File: config.mk
export PLATFORM = asap7
export DESIGN_NAME = elevator_call_panel
export DESIGN_NICKNAME = d
export VERILOG_FILES = /design/src/rtl/elevator_call_panel.sv
export SDC_FILE = /design/constraint.sdc
export NUM_CORES = 1
export LEC_CHECK = 0
export BUFFER_PORTS_ARGS = -buffer_cell BUFx2_ASAP7_75t_R
export CORE_MARGIN = 2
export CORE_UTILIZATION = 55
export CORNER = BC
export CTS_CLUSTER_SIZE = 30
export DETAILED_ROUTE_END_ITERATION = 12
export PLACE_DENSITY = 0.76
export SYNTH_ARGS = -nofsm -noshare
export SYNTH_HDL_FRONTEND = slang
export SYNTH_SLANG_ARGS = --single-unit
File: constraint.sdc
# times in ps, capacitances in fF
create_clock -name clk -period 470 [get_ports clk]
set_input_delay 94 -clock clk [delete_from_list [all_inputs] [get_ports clk]]
set_output_delay 94 -clock clk [all_outputs]
set_load 1 [all_outputs]
File: src/rtl/elevator_call_panel.sv
// rtl/elevator_call_panel.sv - synchronise, debounce and latch car-panel calls for the elevator controller
module elevator_call_panel #(
    parameter int NFLOORS    = 8,
    parameter int FLOOR_W    = 3,
    parameter int DEB_CYCLES = 4,
    parameter int OPEN_HOLD  = 16
) (
    input  logic               clk,
    input  logic               rst,
    input  logic [NFLOORS-1:0] btn,
    input  logic               btn_open,
    input  logic               btn_close,
    input  logic               open,
    input  logic               close,
    input  logic               up,
    input  logic               down,
    input  logic [FLOOR_W-1:0] y,
    output logic [NFLOORS-1:0] req,
    output logic [NFLOORS-1:0] lamp,
    output logic               door_open_req,
    output logic               door_close_req,
    output logic [3:0]         pending_cnt
);

    localparam int NIN = NFLOORS + 2;
    localparam int CW  = 4;
    localparam int HW  = $clog2(OPEN_HOLD + 1);

    logic [NIN-1:0]     raw, sync1, sync2, deb, deb_q, press;
    logic [CW-1:0]      cnt [NIN];
    logic [HW-1:0]      hold, hold_nxt;
    logic [NFLOORS-1:0] served, req_nxt;
    logic [3:0]         cnt_nxt;
    logic               open_ev, close_ev, moving;
    logic               dopen_nxt, dclose_nxt;

    // Door buttons ride along with the floor buttons through the same debouncer.
    assign raw      = {btn_close, btn_open, btn};
    assign press    = deb & ~deb_q;
    assign open_ev  = press[NFLOORS];
    assign close_ev = press[NFLOORS+1];
    assign moving   = up | down;
    assign lamp     = req;

    always_ff @(posedge clk) begin
        if (rst) begin
            sync1 <= '0;
            sync2 <= '0;
            deb   <= '0;
            deb_q <= '0;
            for (int i = 0; i < NIN; i++) cnt[i] <= '0;
        end else begin
            sync1 <= raw;
            sync2 <= sync1;
            deb_q <= deb;
            for (int i = 0; i < NIN; i++) begin
                if (sync2[i] == deb[i]) begin
                    cnt[i] <= '0;
                end else if (cnt[i] == CW'(DEB_CYCLES - 1)) begin
                    deb[i] <= ~deb[i];
                    cnt[i] <= '0;
                end else begin
                    cnt[i] <= cnt[i] + 1'b1;
                end
            end
        end
    end

    // A floor being served both clears its request and swallows a same-cycle press.
    always_comb begin
        cnt_nxt = '0;
        for (int i = 0; i < NFLOORS; i++) begin
            served[i] = open && (y == FLOOR_W'(i));
        end
        req_nxt = (req | press[NFLOORS-1:0]) & ~served;
        for (int i = 0; i < NFLOORS; i++) begin
            cnt_nxt = cnt_nxt + {3'b000, req_nxt[i]};
        end
    end

    always_comb begin
        dopen_nxt  = door_open_req;
        hold_nxt   = hold;
        dclose_nxt = door_close_req;
        if (open || moving) begin
            dopen_nxt = 1'b0;
            hold_nxt  = '0;
        end else if (open_ev) begin
            dopen_nxt = 1'b1;
            hold_nxt  = HW'(OPEN_HOLD);
        end else if (door_open_req) begin
            if (hold == HW'(1)) dopen_nxt = 1'b0;
            hold_nxt = hold - 1'b1;
        end
        if (close || open_ev) begin
            dclose_nxt = 1'b0;
        end else if (close_ev) begin
            dclose_nxt = 1'b1;
        end
    end

    always_ff @(posedge clk) begin
        if (rst) begin
            req            <= '0;
            pending_cnt    <= '0;
            door_open_req  <= 1'b0;
            door_close_req <= 1'b0;
            hold           <= '0;
        end else begin
            req            <= req_nxt;
            pending_cnt    <= cnt_nxt;
            door_open_req  <= dopen_nxt;
            door_close_req <= dclose_nxt;
            hold           <= hold_nxt;
        end
    end

endmodule

# Word level (Yosys, flattened, before mapping)
# Memory sizes are Yosys's and may differ from the RTL's.
# Index checks and enable logic that the tools add are counted.
# totals
memories	1
input_bits	19
output_inout_bits	22
mem_bits_rw	40
elab_cells	294
register_bits	59
# classes
muxes	147
n_addsub	18
bitwise_logic	56
reduce_logical	25
eq_ne	28
# mem_list
memory	depth	word_bits	rd	rd_clocked_by_memory_dff	wr	line	rtl
cnt	10	4	10	0	10	30	logic [CW-1:0] cnt [NIN];
# op_table
cell	count
$mux 4	30
$mux 1	115
$add 4x1->4 const B	10
$eq 4x2->1 const B	10
$or 1x1->1	31
$not 1->1	20
$reduce_and 2->1	10
$add 4x1->4	4
$eq 3x3->1 const B	4
$and 10x10->10	1
$eq 1x1->1	10
$mux 5	2
$not 10->10	1
$and 8x8->8	1
$logic_and 1x1->1	8
$not 8->8	1
$or 8x8->8	1
$eq 3x2->1 const B	2
$eq 5x1->1 const B	1
$sub 5x1->5 const B	1
$add 3x1->4	1
$reduce_or 2->1	2
$add 2x1->3	1
$eq 3x1->1 const B	1
other kinds (5)	6

# Logic depth before layout (Yosys ltp)
# Gate-level depths: netlist (run 1).
# logic_depth
ltp_word	11
ltp_mapped	13
depth_no_buf	13

# Worst setup path after synthesis (run 1)
# OpenSTA, ideal clock, no wires.
# synth_path
path_type	in2reg
startpoint	in y[2]
endpoint	reg pending_cnt[3]
stages	12
setup_time_ps	15.0
arrival_ps	393.5
required_time_ps	455.0
n_path_buf	0
path_slack_ps	61.5
path_cell_list	INVx1 AND2x2 AO32x1 INVx1 FAx1 INVx1 FAx1 INVx1 FAx1 OR3x2 OR5x1 INVx2
# synth_between
elab_cells_between_ends	25
classes_between	add/sub: 7; eq/ne: 7; bitwise: 2; reduce/logical: 9
# synth_lines
item	line	rtl
start: declaration	17	input logic [FLOOR_W-1:0] y,
$eq 3x2->1	73	served[i] = open && (y == FLOOR_W'(i));
$logic_and 1x1->1	73	
$not 8->8	75	req_nxt = (req | press[NFLOORS-1:0]) & ~served;
$and 8x8->8	75	
net req_nxt[3]	32	logic [NFLOORS-1:0] served, req_nxt;
$add 3x1->4	77	cnt_nxt = cnt_nxt + {3'b000, req_nxt[i]};
$add 4x1->4 (4 in a row)	77	
end signal: assignment	111	pending_cnt <= cnt_nxt;
end: declaration	22	output logic [3:0] pending_cnt
# The timed path passes the listed nets, and every way through them passes these cells.
# A chain may end at the register's enable or synchronous reset.

# Worst setup path in the final report (run 1)
# Same ends and word-level chain as after synthesis.

==> results of run 1 <==
## per-layer routing
| layer | part of all wire [%] | vias up | wire [um] |
|---|---|---|---|
| M4 | 7.7 | 39 | 62 |
| M6 | 0 | 0 | 0 |
| M3 | 45 | 91 | 363 |
| M7 | 0 | - | 0 |
| M1 | - | 1389 | - |
| M2 | 42 | 1674 | 341 |
| M5 | 4.5 | 0 | 36 |
## power by group through the flow
stage / registers [uW] / clock network, uW / logic [uW]
after detailed placement: 334 / 0 / 22.2
after global routing: 323 / 196 / 23.1
after CTS: 322 / 186 / 22.2
after floorplan: 334 / 0 / 17.6
after global placement: 334 / 0 / 21.9
final: 322 / 183 / 22.0
## area by class of cell
type / count / area [um2]
fill: 513 / 37.91
sequential: 99 / 28.87
multi-input combinational: 239 / 25.47
timing repair buffer: 42 / 3.091
inverter: 62 / 2.770
tap: 74 / 2.158
clock buffer: 13 / 1.516
clock inverter: 2 / 0.1750
## cell usage after synthesis (all sizes together), types with 3 or more instances
library cell	instances	share of area (%)
AND2	32	4.8
AND3	33	4.9
AND4	11	1.9
AOI21	15	3.0
BUF	18	2.3
DFFHQN	99	49
FA	3	1.0
INV	62	4.7
NAND2	16	2.4
NOR2	41	6.1
OA21	20	3.5
OA211	10	2.0
OR3	3	0.47
OR4	12	2.1
XNOR2	11	3.0
XOR2	24	6.6
## metrics by stage
step | std cells | setup slack [ps] | util (%) | area, um2
4_1_cts | 531 | 83.08 | 62.82 | 64.05
3_5_place_dp | 516 | 26.33 | 61.16 | 62.36
3_3_place_gp | 516 | 37.44 | 61.16 | 62.36
5_1_grt | 531 | 72.46 | 62.82 | 64.05
2_1_floorplan | 418 | 61.46 | - | 58.44
6_report | 531 | 81.50 | 62.82 | 64.05
## kinds of logic after synthesis
| kind of cell | count (synthesis) | synth area share (%) |
|---|---|---|
| simple gates | 151 | 23.38 |
| flops | 99 | 49.40 |
| buf+inv | 80 | 7.011 |
| compound gates | 49 | 9.281 |
| xor+xnor | 35 | 9.656 |
| fa+ha+maj | 4 | 1.272 |
## sequential cells by signal, indices dropped and copies added (netlist names)
name	flops
door_open_req	1
cnt	40
door_close_req	1
lamp	8
hold	5
pending_cnt	4
sync1	10
sync2	10
deb	10
deb_q	10
## worst paths after layout
check / from / to / slack [ps] / cells past startpoint
max reg2reg: deb[3] / pending_cnt[3] / 93 / 12
min: sync1[5] / sync2[5] / 34 / 1
max: y[2] / pending_cnt[3] / 82 / 13
min reg2reg: sync1[5] / sync2[5] / 34 / 1
==> flow_results.xml, run 1 <==
<?xml version="1.0" encoding="UTF-8"?>
<metrics>
  <group name="detailed_routing">
    <metric name="drt_wl_total" unit="um">803</metric>
    <metric name="avgViaCountPerCell" unit="">6.013</metric>
    <metric name="total_via_count_in_the_routed_design" unit="">3193</metric>
    <metric name="drt_iter0_drc" unit="">59</metric>
    <metric name="firstDrtPassIters" unit="">2</metric>
    <metric name="drc" unit="">0</metric>
    <metric name="drtAntennaViolNets" unit="">0</metric>
    <metric name="avgRoutedWirePerCell" unit="um">1.512</metric>
  </group>
  <group name="clock_tree">
    <metric name="clk_transition_reported_paths" unit="ps">30</metric>
    <metric name="cts_num_sinks" unit="">99</metric>
    <metric name="post_cts_resize_count" unit="">0</metric>
    <metric name="hold_buffers" unit="">0</metric>
    <metric name="worst_skew_late_latency" unit="ps">51</metric>
    <metric name="cts-htree-levels" unit="">3</metric>
    <metric name="clockRootBuffer" unit="">BUFx2</metric>
    <metric name="cts_tree" unit="">built</metric>
    <metric name="post-cts-setup-buffers" unit="">0</metric>
    <metric name="clock_path_buffers" unit="">2</metric>
    <metric name="cts_buffers" unit="">9</metric>
  </group>
  <group name="synth">
    <metric name="synth.lib_cells_used.distinct" unit="">29</metric>
    <metric name="synth-seq-cells" unit="">99</metric>
    <metric name="synthesis.area_per_instance" unit="um2">0.1398</metric>
    <metric name="synth-seq-area-share" unit="%">49.40</metric>
    <metric name="synth.net_count" unit="">440</metric>
    <metric name="async_reset_ff_share" unit="%">0</metric>
    <metric name="post_synthesis_cell_area" unit="um2">58.44</metric>
    <metric name="yosys_warnings" unit="">1</metric>
    <metric name="post_synth_inst_count" unit="">418</metric>
    <metric name="postSynth.topFlopCell" unit="">DFFHQNx1</metric>
  </group>
  <group name="finish">
    <metric name="flow.area_growth_from_synthesis" unit="%">9.605</metric>
    <metric name="ant_cells" unit="">0</metric>
    <metric name="final_nets" unit="">475</metric>
    <metric name="final_cell_mix" unit="">99 x DFFHQNx1, 59 x INVx1, 50 x BUFx2</metric>
    <metric name="mostFrequentLayoutCell" unit="">DFFHQNx1</metric>
    <metric name="drive_above_1_share" unit="%">34.79</metric>
  </group>
  <group name="global_route">
    <metric name="first_global_vias" unit="">3159</metric>
    <metric name="grt_most_used_layer" unit="">M2</metric>
    <metric name="global_route_total_usage_across_every_layer" unit="%">4.981</metric>
    <metric name="grt-ovfl-total" unit="">0</metric>
    <metric name="m2_usage_in_global_routing" unit="%">10.18</metric>
    <metric name="grt_first_pass_wirelength" unit="mm">1.357</metric>
    <metric name="grt_use_m4" unit="%">3.105</metric>
    <metric name="grt_start_max_net_pins" unit="">41</metric>
    <metric name="use_m3" unit="%">9.251</metric>
  </group>
  <group name="power_and_ir_drop">
    <metric name="leakage" unit="uW">0.03943</metric>
    <metric name="power_switching_share" unit="%">22.44</metric>
    <metric name="p_int" unit="uW">409.1</metric>
    <metric name="power.density_cell_area" unit="mW/mm2">8236</metric>
    <metric name="pwr-share-seq" unit="%">61.1</metric>
    <metric name="max-vdd-ir-drop" unit="V">0.004271</metric>
    <metric name="power.net_switching" unit="uW">118.4</metric>
    <metric name="power_frac_comb" unit="%">4.2</metric>
    <metric name="p_total" unit="uW">527.5</metric>
    <metric name="clock_power_share" unit="%">34.8</metric>
  </group>
  <group name="sta">
    <metric name="worst_pin_slew" unit="ps">118.6</metric>
    <metric name="maxSlewHeadroom" unit="%">62.92</metric>
    <metric name="skew" unit="ps">5.370</metric>
    <metric name="period_minus_slack" unit="ps">388.5</metric>
    <metric name="final_setup_violation_count" unit="">0</metric>
    <metric name="timing.final.crit_share" unit="%">82.66</metric>
    <metric name="hold_violations" unit="">0</metric>
    <metric name="timing.hold.ws" unit="ps">33.51</metric>
    <metric name="timing.final.max_slew_violations" unit="">0</metric>
    <metric name="setup_total_negative_slack" unit="ps">0</metric>
    <metric name="max_clock_freq" unit="MHz">2574</metric>
    <metric name="rsz0062_at_grt" unit="">no</metric>
  </group>
  <group name="critical_path">
    <metric name="cp_data_arrival_time" unit="ps">429</metric>
    <metric name="crit_path_top_delay_cell" unit="">FAx1</metric>
    <metric name="crit_type" unit="">in2reg</metric>
    <metric name="worst-endpoint-required" unit="ps">511</metric>
    <metric name="timing.critical_path.slowest_cell_delay" unit="ps">55</metric>
    <metric name="critPathBufInv" unit="">6</metric>
    <metric name="critPathLaunchType" unit="">input pin</metric>
    <metric name="cpLargestDelayFamily" unit="">adder cells</metric>
    <metric name="critPathMaxFanout" unit="">5</metric>
    <metric name="critPathMostFrequentCell" unit="">INVx1</metric>
    <metric name="critical_path_end_type" unit="">flip-flop</metric>
    <metric name="cp_cell_sequence" unit="">BUFx2 -&gt; INVx1 -&gt; AND2x2 -&gt; AO32x1 -&gt; INVx1 -&gt; FAx1 -&gt; INVx1 -&gt; FAx1 -&gt; INVx1 -&gt; FAx1 -&gt; OR3x2 -&gt; OR5x1 -&gt; INVx2</metric>
  </group>
  <group name="floorplanning">
    <metric name="die_height" unit="um">14.31</metric>
    <metric name="die_width" unit="um">14.31</metric>
    <metric name="area_of_the_die" unit="um2">204.7</metric>
    <metric name="i_o_pin_count" unit="">41</metric>
    <metric name="effective_utilization_at_floorplan" unit="%">57.31</metric>
    <metric name="placeableCoreArea" unit="um2">102.0</metric>
    <metric name="fp-row-count" unit="">37</metric>
  </group>
  <group name="worst_hold_path">
    <metric name="min-delay-path-class" unit="">reg2reg</metric>
  </group>
  <group name="place">
    <metric name="gp_congestion" unit="">0.5438</metric>
    <metric name="portBuffers" unit="">40</metric>
    <metric name="dp_hpwl" unit="um">599.5</metric>
  </group>
  <group name="flow_run">
    <metric name="timing.max_cap.violations" unit="">0</metric>
  </group>
  <group name="status">
    <metric name="status" unit="">finished clean</metric>
  </group>
</metrics>
Power figures use the tool's default switching activity.
==> run 2: changes to the inputs <==
- CORE_UTILIZATION: 55 -> 53
- PLACE_DENSITY: 0.76 -> 0.77
- clock period: 470 -> 320 ps (I/O delays scaled with it)
==> flow_results.xml, run 2 (same netlist as run 1, synthesis figures left out) <==
<?xml version="1.0" encoding="UTF-8"?>
<metrics>
  <group name="power_and_ir_drop">
    <metric name="power.density_cell_area" unit="mW/mm2">10740</metric>
    <metric name="leakage" unit="uW">0.04153</metric>
    <metric name="max-vdd-ir-drop" unit="V">0.004347</metric>
  </group>
  <group name="clock_tree">
    <metric name="worst_skew_late_latency" unit="ps">48</metric>
    <metric name="clockRootBuffer" unit="">BUFx2</metric>
    <metric name="cts_num_sinks" unit="">99</metric>
    <metric name="cts-htree-levels" unit="">3</metric>
    <metric name="hold_buffers" unit="">0</metric>
    <metric name="cts_tree" unit="">built</metric>
    <metric name="clock_path_buffers" unit="">2</metric>
    <metric name="clk_transition_reported_paths" unit="ps">30</metric>
    <metric name="cts_buffers" unit="">9</metric>
  </group>
  <group name="place">
    <metric name="place.detailed.instances" unit="">535</metric>
    <metric name="gp_congestion" unit="">0.5253</metric>
    <metric name="dp_hpwl" unit="um">614.2</metric>
    <metric name="portBuffers" unit="">40</metric>
    <metric name="placed_area" unit="um2">64.06</metric>
  </group>
  <group name="detailed_routing">
    <metric name="avgViaCountPerCell" unit="">6.024</metric>
    <metric name="total_via_count_in_the_routed_design" unit="">3319</metric>
    <metric name="drt_wl_total" unit="um">804</metric>
    <metric name="drt_iter0_drc" unit="">57</metric>
    <metric name="drtAntennaViolNets" unit="">0</metric>
    <metric name="firstDrtPassIters" unit="">2</metric>
    <metric name="drc" unit="">0</metric>
    <metric name="avgRoutedWirePerCell" unit="um">1.459</metric>
  </group>
  <group name="critical_path">
    <metric name="critical_path_end_type" unit="">flip-flop</metric>
    <metric name="origin_of_the_critical_flop_to_flop_path" unit="">deb[3]</metric>
    <metric name="crit_path_end" unit="">pending_cnt[1]</metric>
    <metric name="worstReg2RegEnd" unit="">pending_cnt[1]</metric>
    <metric name="setup.reg_to_reg.worst_slack" unit="ps">-3</metric>
    <metric name="worst-endpoint-required" unit="ps">361</metric>
    <metric name="crit_type" unit="">reg2reg</metric>
    <metric name="cp_data_arrival_time" unit="ps">364</metric>
    <metric name="reg2regPathDepth" unit="">12</metric>
    <metric name="critPathMaxFanout" unit="">5</metric>
    <metric name="critPathLaunchType" unit="">flip-flop</metric>
    <metric name="worstSetupStartpoint" unit="">deb[3]</metric>
  </group>
  <group name="finish">
    <metric name="finalNonFillerCells" unit="">551</metric>
    <metric name="top_register" unit="">cnt</metric>
    <metric name="n_fill_cell" unit="">538</metric>
    <metric name="ant_cells" unit="">0</metric>
    <metric name="fin_area" unit="um2">65.38</metric>
    <metric name="multi_input_area" unit="um2">25.53</metric>
    <metric name="mostFrequentLayoutCell" unit="">DFFHQNx1</metric>
    <metric name="final_nets" unit="">496</metric>
    <metric name="largest_register_ff_count" unit="">40</metric>
    <metric name="final_cell_mix" unit="">99 x DFFHQNx1, 58 x INVx1, 50 x BUFx2</metric>
    <metric name="register_area" unit="um2">28.87</metric>
    <metric name="flow.area_growth_from_synthesis" unit="%">11.88</metric>
    <metric name="drive_above_1_share" unit="%">37.47</metric>
  </group>
  <group name="sta">
    <metric name="timing.hold.ws" unit="ps">24.00</metric>
    <metric name="final_setup_violation_count" unit="">3</metric>
    <metric name="fin_ws" unit="ps">-3.343</metric>
    <metric name="timing.final.max_slew_violations" unit="">0</metric>
    <metric name="timing.final.crit_share" unit="%">101.0</metric>
    <metric name="max_clock_freq" unit="MHz">3093</metric>
    <metric name="maxSlewHeadroom" unit="%">67.32</metric>
    <metric name="hold_violations" unit="">0</metric>
    <metric name="skew" unit="ps">4.376</metric>
    <metric name="rsz0062_at_grt" unit="">yes</metric>
    <metric name="worst_pin_slew" unit="ps">104.6</metric>
    <metric name="period_minus_slack" unit="ps">323.3</metric>
  </group>
  <group name="global_route">
    <metric name="grt_first_pass_wirelength" unit="mm">1.377</metric>
    <metric name="first_global_vias" unit="">3218</metric>
    <metric name="global_route_total_usage_across_every_layer" unit="%">4.884</metric>
    <metric name="grt-ovfl-total" unit="">0</metric>
    <metric name="grt_start_max_net_pins" unit="">36</metric>
  </group>
  <group name="floorplanning">
    <metric name="i_o_pin_count" unit="">41</metric>
    <metric name="die_width" unit="um">14.50</metric>
    <metric name="effective_utilization_at_floorplan" unit="%">54.65</metric>
    <metric name="placeableCoreArea" unit="um2">106.9</metric>
    <metric name="fp-row-count" unit="">38</metric>
    <metric name="die_height" unit="um">14.50</metric>
    <metric name="area_of_the_die" unit="um2">210.3</metric>
  </group>
  <group name="status">
    <metric name="status" unit="">finished, violations left</metric>
    <metric name="failed_checks" unit="">setup timing</metric>
  </group>
  <group name="worst_hold_path">
    <metric name="min-delay-path-class" unit="">in2reg</metric>
  </group>
  <group name="flow_run">
    <metric name="timing.max_cap.violations" unit="">0</metric>
  </group>
</metrics>
-- run 2: repair_timing --
| item | in CTS | in global routing |
|---|---|---|
| setup buffers | 2 | 2 |
| gates cloned | 0 | 0 |
| resized for setup | 0 | 0 |
| pin swaps | 9 | 3 |
| endpoints found under the setup margin | 3 | 3 |
-- run 2: worst min-delay path by stage --
stage	start	end	slack, ps	cells after the start
after detailed placement	sync1[1]	sync2[1]	33	1
after CTS	btn[7]	sync1[7]	22	2
final	btn[7]	sync1[7]	24	2
after global placement	sync1[4]	sync2[4]	33	1
after global routing	btn[3]	sync1[3]	18	2
after floorplan	sync1[0]	sync2[0]	33	1
-- run 2: worst max-delay path: stages, from the launching register on --
cell and delay [ps]:
DFFHQNx1 43, INVx1 8, NAND2x1 8, AO32x1 22
INVx1 11, FAx1 41, INVx1 13, FAx1 37
INVx1 13, FAx1 45, OR3x2 34, XOR2x2 26
AND2x2 14
-- run 2: layout make-up --
class | instances | area share [%]
flip-flops and latches | 99 | 44.16
multi-input cells | 239 | 39.05
repair buffers | 63 | 7.538
inverters | 62 | 4.393
well taps | 76 | 3.390
clock buffers | 12 | 1.472
-- run 2: layer usage --
| metal | vias to the layer above | routed length [um] | global-route usage, % |
|---|---|---|---|
| M3 | 107 | 361 | 8.956 |
| M6 | 0 | 0 | 0 |
| M7 | - | 0 | 0 |
| M2 | 1758 | 357 | 11.00 |
| M1 | 1427 | - | - |
| M5 | 0 | 26 | 2.006 |
| M4 | 27 | 58 | 2.036 |
-- run 2: power breakdown --
| group | internal [uW] | total (uW) | leakage [uW] | switching, uW |
|---|---|---|---|---|
| logic | 17.9 | 35.9 | 0.0247 | 18.0 |
| clock network | 56.6 | 193 | 0.000609 | 137 |
| registers | 468 | 473 | 0.0163 | 4.39 |
-- run 2: per-stage QoR --
stage	setup WS (ps)	total power, uW	utilization (%)	TNS [ps]
6_report	-3.343	702.0	61.14	-5.610
3_3_place_gp	-64.40	526.6	59.91	-219.9
3_5_place_dp	-70.63	527.1	59.91	-245.4
4_1_cts	-2.744	706.6	60.98	-4.763
2_1_floorplan	-51.15	517.0	-	-162.9
5_1_grt	-17.70	720.5	61.14	-49.86
==> run 3: changes to the inputs <==
- CORE_UTILIZATION: 53 -> 30
- HOLD_SLACK_MARGIN: not set -> 2.0
- PLACE_DENSITY: 0.77 -> not set
==> flow_results.xml, run 3 (same netlist as run 1, synthesis figures left out) <==
<?xml version="1.0" encoding="UTF-8"?>
<metrics>
  <group name="clock_tree">
    <metric name="worst_skew_late_latency" unit="ps">49</metric>
    <metric name="cts-htree-levels" unit="">3</metric>
    <metric name="clockRootBuffer" unit="">BUFx4</metric>
    <metric name="post_cts_resize_count" unit="">0</metric>
    <metric name="clock_path_buffers" unit="">2</metric>
    <metric name="cts_tree" unit="">built</metric>
    <metric name="clk_transition_reported_paths" unit="ps">22</metric>
    <metric name="cts_num_sinks" unit="">99</metric>
    <metric name="hold_buffers" unit="">0</metric>
    <metric name="cts_buffers" unit="">9</metric>
  </group>
  <group name="finish">
    <metric name="drive_above_1_share" unit="%">38.25</metric>
    <metric name="largest_register_ff_count" unit="">40</metric>
    <metric name="final_util" unit="%">35.46</metric>
    <metric name="n_fill_cell" unit="">875</metric>
    <metric name="final_cell_mix" unit="">99 x DFFHQNx1, 58 x INVx1, 41 x NOR2x1, 41 x BUFx2, 33 x AND3x1</metric>
    <metric name="ant_cells" unit="">0</metric>
    <metric name="mostFrequentLayoutCell" unit="">DFFHQNx1</metric>
    <metric name="top_register" unit="">cnt</metric>
    <metric name="flow.area_growth_from_synthesis" unit="%">15.97</metric>
    <metric name="final_nets" unit="">498</metric>
  </group>
  <group name="floorplanning">
    <metric name="fp-row-count" unit="">51</metric>
    <metric name="die_height" unit="um">17.96</metric>
    <metric name="die_width" unit="um">17.96</metric>
    <metric name="placeableCoreArea" unit="um2">191.1</metric>
    <metric name="i_o_pin_count" unit="">41</metric>
    <metric name="area_of_the_die" unit="um2">322.4</metric>
    <metric name="effective_utilization_at_floorplan" unit="%">30.58</metric>
  </group>
  <group name="power_and_ir_drop">
    <metric name="power.net_switching" unit="uW">184.6</metric>
    <metric name="clock_power_share" unit="%">40.3</metric>
    <metric name="power_switching_share" unit="%">21.66</metric>
    <metric name="p_int" unit="uW">667.4</metric>
    <metric name="pwr-share-seq" unit="%">55.4</metric>
    <metric name="max-vdd-ir-drop" unit="V">0.002992</metric>
    <metric name="p_total" unit="uW">852.1</metric>
    <metric name="power.density_cell_area" unit="mW/mm2">12570</metric>
    <metric name="power_frac_comb" unit="%">4.3</metric>
    <metric name="leakage" unit="uW">0.04336</metric>
  </group>
  <group name="sta">
    <metric name="max_clock_freq" unit="MHz">3095</metric>
    <metric name="setup_total_negative_slack" unit="ps">-6.574</metric>
    <metric name="maxSlewHeadroom" unit="%">72.44</metric>
    <metric name="period_minus_slack" unit="ps">323.1</metric>
    <metric name="timing.final.crit_share" unit="%">101.0</metric>
    <metric name="hold_violations" unit="">0</metric>
    <metric name="fin_ws" unit="ps">-3.069</metric>
    <metric name="final_setup_violation_count" unit="">3</metric>
    <metric name="timing.final.max_slew_violations" unit="">0</metric>
    <metric name="worst_pin_slew" unit="ps">88.18</metric>
    <metric name="rsz0062_at_grt" unit="">yes</metric>
    <metric name="skew" unit="ps">3.461</metric>
  </group>
  <group name="critical_path">
    <metric name="critPathLaunchType" unit="">flip-flop</metric>
    <metric name="crit_type" unit="">reg2reg</metric>
    <metric name="setup.reg_to_reg.worst_slack" unit="ps">-3</metric>
    <metric name="critPathMaxFanout" unit="">4</metric>
    <metric name="origin_of_the_critical_flop_to_flop_path" unit="">deb[3]</metric>
    <metric name="worstReg2RegEnd" unit="">pending_cnt[1]</metric>
    <metric name="crit_path_end" unit="">pending_cnt[1]</metric>
    <metric name="worstSetupStartpoint" unit="">deb[3]</metric>
    <metric name="cp_data_arrival_time" unit="ps">364</metric>
    <metric name="critical_path_end_type" unit="">flip-flop</metric>
    <metric name="reg2regPathDepth" unit="">12</metric>
    <metric name="worst-endpoint-required" unit="ps">361</metric>
  </group>
  <group name="place">
    <metric name="portBuffers" unit="">40</metric>
    <metric name="gp_congestion" unit="">0.5083</metric>
    <metric name="dp_hpwl" unit="um">668.1</metric>
    <metric name="pre_cts_ws" unit="ps">-72.22</metric>
  </group>
  <group name="detailed_routing">
    <metric name="firstDrtPassIters" unit="">2</metric>
    <metric name="drc" unit="">0</metric>
    <metric name="drtAntennaViolNets" unit="">0</metric>
    <metric name="drt_wl_total" unit="um">898</metric>
    <metric name="avgRoutedWirePerCell" unit="um">1.540</metric>
    <metric name="total_via_count_in_the_routed_design" unit="">3303</metric>
    <metric name="drt_iter0_drc" unit="">66</metric>
    <metric name="avgViaCountPerCell" unit="">5.666</metric>
  </group>
  <group name="global_route">
    <metric name="use_m3" unit="%">6.676</metric>
    <metric name="first_global_vias" unit="">3350</metric>
    <metric name="grt_start_max_net_pins" unit="">57</metric>
    <metric name="global_route_total_usage_across_every_layer" unit="%">3.539</metric>
    <metric name="grt_first_pass_wirelength" unit="mm">1.491</metric>
    <metric name="m2_usage_in_global_routing" unit="%">7.351</metric>
    <metric name="grt_most_used_layer" unit="">M2</metric>
    <metric name="grt-ovfl-total" unit="">0</metric>
    <metric name="grt_use_m4" unit="%">1.526</metric>
  </group>
  <group name="flow_run">
    <metric name="timing.max_cap.violations" unit="">0</metric>
  </group>
  <group name="status">
    <metric name="status" unit="">finished, violations left</metric>
    <metric name="failed_checks" unit="">setup timing</metric>
  </group>
  <group name="worst_hold_path">
    <metric name="min-delay-path-class" unit="">in2reg</metric>
  </group>
</metrics>
==> run 3: changes by cell type in the layout (fill, tap and decap cells not counted), sizes merged <==
cell | previous run | this run
BUF | 75 | 78
INV | 62 | 65
==> run 3: per-stage QoR <==
| step | instance area [um2] | hold slack (ps) | instances |
|---|---|---|---|
| floorplan | 58.60 | 32.83 | 418 |
| global placement | 64.88 | 33.05 | 561 |
| detailed placement | 64.88 | 33.08 | 561 |
| CTS | 67.68 | 21.52 | 582 |
| global route | 67.77 | 19.74 | 583 |
| finish | 67.77 | 23.77 | 583 |
==> run 3: worst min path at each step <==
stage                         from        to  slack [ps]  depth (start not counted)
final                       btn[3]  sync1[3]          24                          2
after global routing        btn[4]  sync1[4]          20                          2
after CTS                   btn[3]  sync1[3]          22                          2
after detailed placement  sync1[3]  sync2[3]          33                          1
after global placement    sync1[3]  sync2[3]          33                          1
after floorplan           sync1[0]  sync2[0]          33                          1
==> run 3: metal layers <==
metal  routed length, um  part of all wire, %
M4                    52                  5.8
M5                    49                  5.5
M6                     0                    0
M3                   416                   46
M2                   379                   42
M7                     0                    0
==> run 3: critical path, cell delays in order, from the launching register on <==
cell and delay (ps):
DFFHQNx1 42, INVx1 8, NAND2x1 7, AO32x1 21
INVx1 11, FAx1 43, INVx1 14, FAx1 38
INVx1 13, FAx1 42, OR3x2 33, XOR2x2 26
AND2x2 14
==> run 3: what timing repair did <==
| action | in CTS | in global routing |
|---|---|---|
| pin swaps | 8 | 4 |
| endpoints found under the setup margin | 3 | 3 |
| setup buffers | 5 | 1 |
| hold endpoints to repair | 0 | 0 |
==> run 3: cell type report <==
type / count / area, um2 / area share (%)
multi-input cells: 239 / 25.53 / 37.67
inverters: 62 / 2.872 / 4.238
well taps: 102 / 2.974 / 4.389
clock inverters: 3 / 0.2624 / 0.3873
repair buffers: 65 / 5.161 / 7.616
flip-flops and latches: 99 / 28.87 / 42.60
clock buffers: 13 / 2.100 / 3.098
==> run 3: power groups by stage <==
| stage | registers [uW] | logic [uW] | clock network [uW] |
|---|---|---|---|
| after global placement | 491 | 36.6 | 0 |
| after detailed placement | 491 | 36.9 | 0 |
| final | 472 | 36.4 | 343 |
| after CTS | 472 | 37.0 | 351 |
| after global routing | 473 | 38.3 | 364 |
| after floorplan | 491 | 26.3 | 0 |
